===== src/rtl/operand_fetch.sv =====
// Operand-fetch stage: register file (2 read / 1 write), operand-B mux and one output slot.
// Optional OPFETCH_R0_ZERO_EN: register 0 is hardwired to zero.
module operand_fetch #(
  parameter int W   = 8,
  parameter int Ops = 4,
  parameter int RA  = 3
) (
  input  logic           clk,
  input  logic           rst_n,
  input  logic           in_valid,
  output logic           in_ready,
  input  logic [Ops-1:0] in_op,
  input  logic [RA-1:0]  in_ra,
  input  logic [RA-1:0]  in_rb,
  input  logic [RA-1:0]  in_rd,
  input  logic [W-1:0]   in_imm,
  input  logic           in_use_imm,
  input  logic           wr_en,
  input  logic [RA-1:0]  wr_addr,
  input  logic [W-1:0]   wr_data,
  output logic           out_valid,
  input  logic           out_ready,
  output logic [W-1:0]   out_a,
  output logic [W-1:0]   out_b,
  output logic [Ops-1:0] out_op,
  output logic [RA-1:0]  out_rd,
  output logic [15:0]    issue_count
);

  localparam int NREG = 2 ** RA;

  logic [W-1:0]    regs_reg [NREG];
  logic [NREG-1:0] wr_hit;
  logic            wr_ok;
  logic [RA-1:0]   held_ra_reg;
  logic [RA-1:0]   held_rb_reg;
  logic            held_imm_reg;
  logic [W-1:0]    rd_a, rd_b;
  logic [W-1:0]    cap_a, cap_b;
  logic            accept, drain, stall;
  logic            byp_a, byp_b, ref_a, ref_b;

`ifdef OPFETCH_R0_ZERO_EN
  // Writes to register 0 are dropped, so it also never bypasses or refreshes.
  assign wr_ok = wr_en && (wr_addr != '0);
`else
  assign wr_ok = wr_en;
`endif

  generate
    for (genvar gi = 0; gi < NREG; gi++) begin : g_wr_dec
      assign wr_hit[gi] = wr_ok && (wr_addr == RA'(gi));
    end
  endgenerate

  always_ff @(posedge clk or negedge rst_n) begin
    if (!rst_n) begin
      for (int i = 0; i < NREG; i++) regs_reg[i] <= '0;
    end else begin
      for (int i = 0; i < NREG; i++) begin
        if (wr_hit[i]) regs_reg[i] <= wr_data;
      end
    end
  end

`ifdef OPFETCH_R0_ZERO_EN
  assign rd_a = (in_ra == '0) ? '0 : regs_reg[in_ra];
  assign rd_b = (in_rb == '0) ? '0 : regs_reg[in_rb];
`else
  assign rd_a = regs_reg[in_ra];
  assign rd_b = regs_reg[in_rb];
`endif

  // Handshake: ready depends only on the slot state, never on in_valid.
  assign in_ready = !out_valid || out_ready;
  assign accept   = in_valid && in_ready;
  assign drain    = out_valid && out_ready;
  assign stall    = out_valid && !out_ready;

  // Same-cycle writeback is forwarded into the captured operands.
  assign byp_a = wr_ok && (wr_addr == in_ra);
  assign byp_b = wr_ok && (wr_addr == in_rb);
  assign cap_a = byp_a ? wr_data : rd_a;
  assign cap_b = in_use_imm ? in_imm : (byp_b ? wr_data : rd_b);

  // A held slot tracks writebacks to its sources so it never issues stale data.
  assign ref_a = stall && wr_ok && (wr_addr == held_ra_reg);
  assign ref_b = stall && wr_ok && (wr_addr == held_rb_reg) && !held_imm_reg;

  always_ff @(posedge clk or negedge rst_n) begin
    if (!rst_n) begin
      out_valid    <= 1'b0;
      out_a        <= '0;
      out_b        <= '0;
      out_op       <= '0;
      out_rd       <= '0;
      held_ra_reg  <= '0;
      held_rb_reg  <= '0;
      held_imm_reg <= 1'b0;
    end else if (accept) begin
      out_valid    <= 1'b1;
      out_a        <= cap_a;
      out_b        <= cap_b;
      out_op       <= in_op;
      out_rd       <= in_rd;
      held_ra_reg  <= in_ra;
      held_rb_reg  <= in_rb;
      held_imm_reg <= in_use_imm;
    end else begin
      if (drain) out_valid <= 1'b0;
      if (ref_a) out_a <= wr_data;
      if (ref_b) out_b <= wr_data;
    end
  end

  always_ff @(posedge clk or negedge rst_n) begin
    if (!rst_n) begin
      issue_count <= '0;
    end else if (drain) begin
      issue_count <= issue_count + 16'd1;
    end
  end

endmodule


===== config.mk =====
export PLATFORM = ihp-sg13g2
export DESIGN_NAME = operand_fetch
export DESIGN_NICKNAME = d
export VERILOG_FILES = /design/src/rtl/operand_fetch.sv
export SDC_FILE = /design/constraint.sdc
export NUM_CORES = 1
export LEC_CHECK = 0
export BUFFER_PORTS_ARGS = -buffer_cell sg13g2_buf_2
export CORE_UTILIZATION = 50
export CTS_BUF_LIST = sg13g2_buf_4 sg13g2_buf_8 sg13g2_buf_16
export CTS_CLUSTER_DIAMETER = 120
export DETAILED_ROUTE_END_ITERATION = 7
export PLACE_DENSITY = 0.72
export SETUP_SLACK_MARGIN = 0.5
export SLEW_MARGIN = 20
export SYNTH_ARGS = -nofsm -noshare
export SYNTH_HDL_FRONTEND = slang
export SYNTH_SLANG_ARGS = --single-unit

===== constraint.sdc =====
create_clock -name clk -period 1.3 [get_ports clk]
set_input_delay 0.065 -clock clk [delete_from_list [all_inputs] [get_ports clk]]
set_output_delay 0.065 -clock clk [all_outputs]
set_load 0.05 [all_outputs]

==> impl_metrics.py, run 1 <==
metrics = {
    "status": {
        "status": "finished, violations left",
        "failed_checks": "max-fanout violations",
    },
    "critical_path": {
        "critPathSlowestCell": "dfrbpq_2",
        "cp.required_ns": 1.48,
        "crit_chain": "buf_2 > nand2b_2 > and2_2 > buf_1 > a21oi_2 > buf_8 > mux2_1",
        "critPathKind": "flop to flop",
        "arrival_ns": 1.27,
        "critPathTopFamily": "buffers and inverters",
        "cp_max_fo": 8,
        "end_kind": "flop",
        "slowest_delay_ns": 0.20,
        "cp-start-kind": "flop",
        "critical_path_buf_inv_count": 3,
    },
    "timing": {
        "drv_fanout": 1,
        "rsz0062_at_grt": "true",
        "tns_ns": 0,
        "fmax_mhz": 913,
        "slew_violations": 0,
        "finClkSkew_ns": 0.00238,
        "setup_viol": 0,
        "hold_viol": 0,
        "max_slew.worst_pin.slew_ns": 0.267,
        "hold_ws_ns": 0.0212,
        "post-route-period-util_pct": 84.2,
        "fin_crit_ns": 1.10,
        "slew_headroom_pct": 89.4,
    },
    "power": {
        "peakVddDrop_uv": 8850,
        "power.leakage_nw": 563,
        "power.total_w": 0.0108,
        "powerDensity_mw_per_mm2": 827,
    },
    "route": {
        "wl_metal3_um": 10400,
        "drt_first_iter_violations": 244,
        "ant_nets": 0,
        "metal4_length_um": 926,
        "drcViolationCount": 0,
        "vias": 4139,
        "viasPerCell": 6.59,
        "maxUsedRoutingLayer": "Metal5",
        "wire_per_inst_um": 36.4,
        "drt-metal2-wl_um": 11500,
        "drt_pass1_iterations": 4,
        "wirelength_um": 22900,
    },
    "die": {
        "core_area_mm2": 0.0201,
        "die_width_um": 180,
        "fp.dieH_um": 180,
        "die_area_mm2": 0.0323,
        "ios": 79,
        "std_cell_rows": 37,
        "n_tap_cell": 0,
        "start_util_pct": 52.0,
    },
    "grt": {
        "grtUsageTotal_pct": 9.26,
        "grt.overflow.total": 0,
        "grt_start_max_net_pins": 17,
        "grt_pass1_wl_um": 32800,
        "grt_pass1_vias": 4459,
        "antenna_found_initial": 0,
    },
    "cells_and_area": {
        "largest_reg_flops": 64,
        "drive_gt1_share_pct": 26.3,
        "fin_util_pct": 64.6,
        "fin_nets": 653,
        "fin_cells": 628,
        "diodes": 0,
        "area_growth_pct": 24.3,
        "most-common-layout-cells": "mux2_1, dfrbpq_1, buf_2",
        "layout_commonest_cell": "mux2_1",
    },
    "synth": {
        "syn_area_per_cell_um2": 23.5,
        "ys_warn_count": 1,
        "synth-seq-cells": 111,
        "syn-cell-area_mm2": 0.0105,
        "syn-num-nets": 484,
        "synth.largest_area_cell": "dfrbpq_1",
        "synth_top_cells_by_area": "dfrbpq_1, mux2_1, mux4_1",
        "netlist_instances": 446,
        "synth_top_area_share_pct": 52.0,
        "seq_area_frac_synth_pct": 52.0,
        "synthDistinctLibCells": 30,
    },
    "clock_tree": {
        "clk_latency_ns": 0.30,
        "clockBufferDepth": 2,
        "clock_sinks": 111,
        "cts_tree": "built",
        "clk_pin_slew_worst_paths_ns": 0.03,
        "cts-root-buf": "buf_8",
        "htreeDepth": 4,
        "numCtsBuffers": 17,
    },
    "placement": {
        "portBuffers": 78,
        "hpwl_um": 15900,
        "globalplace.congestion": 0.498,
        "dpl.cell_count": 547,
    },
    "min_path": {
        "hold_path.class": "primary input to flop",
    },
    "job": {
        "cap_violations": 0,
    },
}
[worst register-to-register path, stage delays in order (launching register included)]
cell and delay (ns):
dfrbpq_2 0.20, buf_2 0.09, nand2b_2 0.07, and2_2 0.13, buf_1 0.11, a21oi_2 0.09
buf_8 0.12, mux2_1 0.17
[repair_timing]
action                                  CTS  global route
gates resized for setup                  25            30
endpoints found under the hold margin    23             4
hold buffers                             16             2
endpoints found under the setup margin   50            62
setup buffers                            20            11
pin swaps                                17             8
[metrics by stage]
step | worst slack [ns] | instance area (µm²)
finish | 0.205 | 13000
global route | 0.143 | 13000
CTS | 0.263 | 12700
detailed placement | 0.119 | 11300
global placement | 0.164 | 11300
floorplan | -0.0441 | 10500
[area by class of cell]
type	count	area, µm²
clock buffers	17	749
multi-input cells	288	4610
fillers	897	7140
clock inverters	15	81.6
flip-flops and latches	111	5460
repair buffers	190	2070
inverters	7	38.1
[path summary, 6_finish.rpt]
path | startpoint | end | slack, ns | cells past startpoint
worst max-delay path | out_valid | out_a[2] | 0.20 | 7
worst min-delay path | wr_data[4] | regs_reg[20] | 0.02 | 2
worst max register to register | out_valid | out_a[2] | 0.20 | 7
worst min register to register | issue_count[15] | issue_count[15] | 0.29 | 1
max in group asynchronous | rst_n | regs_reg[9] | 0.84 | 3
min in group asynchronous | rst_n | regs_reg[30] | 0.12 | 2
[Yosys cell counts]
library cell	instances
and3_1	1
nor2_1	21
nand2_2	1
inv_1	7
buf_4	6
nand2_1	27
nor2b_1	1
and2_1	1
a21o_1	2
nand4_1	3
nand3b_1	1
nand3_1	5
a221oi_1	8
and4_1	3
buf_1	19
xor2_1	8
nor4_1	3
or2_1	7
a21oi_1	4
mux4_1	27
buf_8	6
mux2_1	107
buf_2	9
nor4_2	1
o21ai_1	21
dfrbpq_1	111
xnor2_1	20
or3_1	2
nor3_1	8
nand2b_1	6
[where the power goes]
part           total [W]  switching, W  internal, W
clock network    0.00288       0.00101      0.00188
logic            0.00206       0.00100      0.00105
registers        0.00581      0.000332      0.00548
total             0.0108       0.00234      0.00841
[logic make-up after synthesis]
logic type	after synthesis	synth area share, %
DFF	111	52.0
and+or+nand+nor	91	7.59
buffers and inverters	47	4.65
muxes	134	28.4
xor gates and xnor gates	28	3.88
AOI/OAI and AO/OA	35	3.52
[per-layer routing]
metal	vias to the layer above	GRT usage [%]
Metal1	2072	-
Metal2	1966	22.2
Metal3	99	15.4
Metal4	2	0.0979
Metal5	-	0
Power figures use the tool's default switching activity.
==> run 2: changes to the inputs <==
==> constraint.sdc (replaced) <==
create_clock -name clk -period 1.1 [get_ports clk]
set_input_delay 0.055 -clock clk [delete_from_list [all_inputs] [get_ports clk]]
set_output_delay 0.055 -clock clk [all_outputs]
set_load 0.05 [all_outputs]
==> impl_metrics.py, run 2 (synthesis results as in run 1) <==
metrics = {
    "route": {
        "wl_metal3_um": 10900,
        "drt_pass1_iterations": 4,
        "wire_per_inst_um": 36.6,
        "wirelength_um": 25000,
        "drt-metal2-wl_um": 13000,
        "maxUsedRoutingLayer": "Metal4",
        "metal4_length_um": 1200,
        "drt_first_iter_violations": 250,
        "vias": 4494,
        "ant_nets": 0,
        "viasPerCell": 6.56,
        "drcViolationCount": 0,
    },
    "cells_and_area": {
        "area_growth_pct": 38.8,
        "n_fill_cell": 765,
        "fin_util_pct": 72.1,
        "layout_commonest_cell": "mux2_1",
        "fin_nets": 710,
        "drive_gt1_share_pct": 34.6,
        "multi_input_area_mm2": 0.00469,
        "most-common-layout-cells": "mux2_1, buf_1, buf_8",
        "diodes": 0,
        "largest_reg_flops": 64,
        "register_area_mm2": 0.00551,
    },
    "timing": {
        "drv_fanout": 1,
        "finalWorstSetupSlack_ns": -0.0621,
        "fin_crit_ns": 1.16,
        "finClkSkew_ns": 0.00488,
        "rsz0062_at_grt": "true",
        "post-route-period-util_pct": 106,
        "max_slew.worst_pin.slew_ns": 0.249,
        "hold_ws_ns": 0.00452,
        "tns_ns": -0.216,
        "fmax_mhz": 860,
        "slew_headroom_pct": 90.1,
        "hold_viol": 0,
        "slew_violations": 0,
        "setup_viol": 5,
    },
    "critical_path": {
        "critPathKind": "flop to flop",
        "startpoint": "out_valid",
        "arrival_ns": 1.34,
        "cp.required_ns": 1.28,
        "end_kind": "flop",
        "slowest_delay_ns": 0.24,
        "cp_max_fo": 5,
        "cp-start-kind": "flop",
        "critical_path_buf_inv_count": 2,
        "cpMostUsedCell": "buf_2",
        "r2r_start": "out_valid",
        "critPathSlowestCell": "nor4_2",
        "critPathTopFamily": "simple AND/OR/NAND/NOR gates",
        "crit_chain": "nand4_1 > buf_2 > buf_2 > nor4_2 > nand2_1 > xnor2_1",
    },
    "clock_tree": {
        "clk_latency_ns": 0.30,
        "clockBufferDepth": 2,
        "cts_tree": "built",
        "cts-root-buf": "buf_8",
        "numCtsBuffers": 17,
        "clk_pin_slew_worst_paths_ns": 0.03,
        "htreeDepth": 4,
        "clock_sinks": 111,
    },
    "grt": {
        "grt_pass1_wl_um": 34800,
        "grt.overflow.total": 0,
        "grt_start_max_net_pins": 17,
        "grt_pass1_vias": 4610,
        "grtUsageTotal_pct": 9.75,
        "antenna_found_initial": 0,
    },
    "power": {
        "powerDensity_mw_per_mm2": 931,
        "peakVddDrop_uv": 7540,
        "power.leakage_nw": 515,
    },
    "status": {
        "status": "finished, violations left",
        "failed_checks": "max-fanout violations, negative setup slack",
    },
    "die": {
        "n_tap_cell": 0,
        "core_area_mm2": 0.0201,
        "die_width_um": 180,
        "std_cell_rows": 37,
        "ios": 79,
        "die_area_mm2": 0.0323,
        "fp.dieH_um": 180,
        "start_util_pct": 52.0,
    },
    "min_path": {
        "min_from": "wr_data[3]",
        "hold_path.class": "primary input to flop",
    },
    "placement": {
        "globalplace.congestion": 0.478,
        "hpwl_um": 16200,
        "portBuffers": 78,
        "post-place-ws_ns": -0.0282,
    },
    "job": {
        "cap_violations": 0,
    },
}
==> run 2: layer usage <==
metal	GRT usage (%)	up-vias
Metal1	-	2187
Metal2	24.2	2151
Metal3	15.4	156
Metal4	0.322	0
Metal5	0	-
==> run 2: timing repair <==
item | CTS | global route
setup buffers | 30 | 31
hold endpoints to repair | 19 | 7
cloned | 0 | 0
hold buffers | 17 | 6
endpoints found under the setup margin | 137 | 125
pin swaps | 13 | 25
gates resized for setup | 157 | 43
==> run 2: final timing paths <==
check / endpoint / slack (ns) / cells after the start
min in group asynchronous: regs_reg[27] / 0.04 / 2
hold / removal: regs_reg[11] / 0.005 / 2
setup / recovery: issue_count[11] / -0.06 / 6
hold reg to reg: issue_count[12] / 0.30 / 1
max in group asynchronous: issue_count[12] / 0.71 / 3
setup reg to reg: issue_count[11] / -0.06 / 6
==> run 2: cell type report <==
class	instances	area share [%]
inverter	7	0.262
clock inverter	15	0.562
sequential	111	38.0
timing repair buffer	247	23.8
multi-input combinational	288	32.3
clock buffer	17	5.16
==> run 2: stage by stage <==
stage | total power (W) | area [µm²] | instances
2_1_floorplan | 0.00837 | 10700 | 446
3_3_place_gp | 0.00898 | 11600 | 569
3_5_place_dp | 0.00905 | 11600 | 569
4_1_cts | 0.0131 | 13900 | 648
5_1_grt | 0.0139 | 14500 | 685
6_report | 0.0135 | 14500 | 685
==> run 2: power by group <==
part / switching, W / internal (W)
logic: 0.00132 / 0.00180
registers: 0.000450 / 0.00652
clock network: 0.00120 / 0.00222
total: 0.00298 / 0.0105
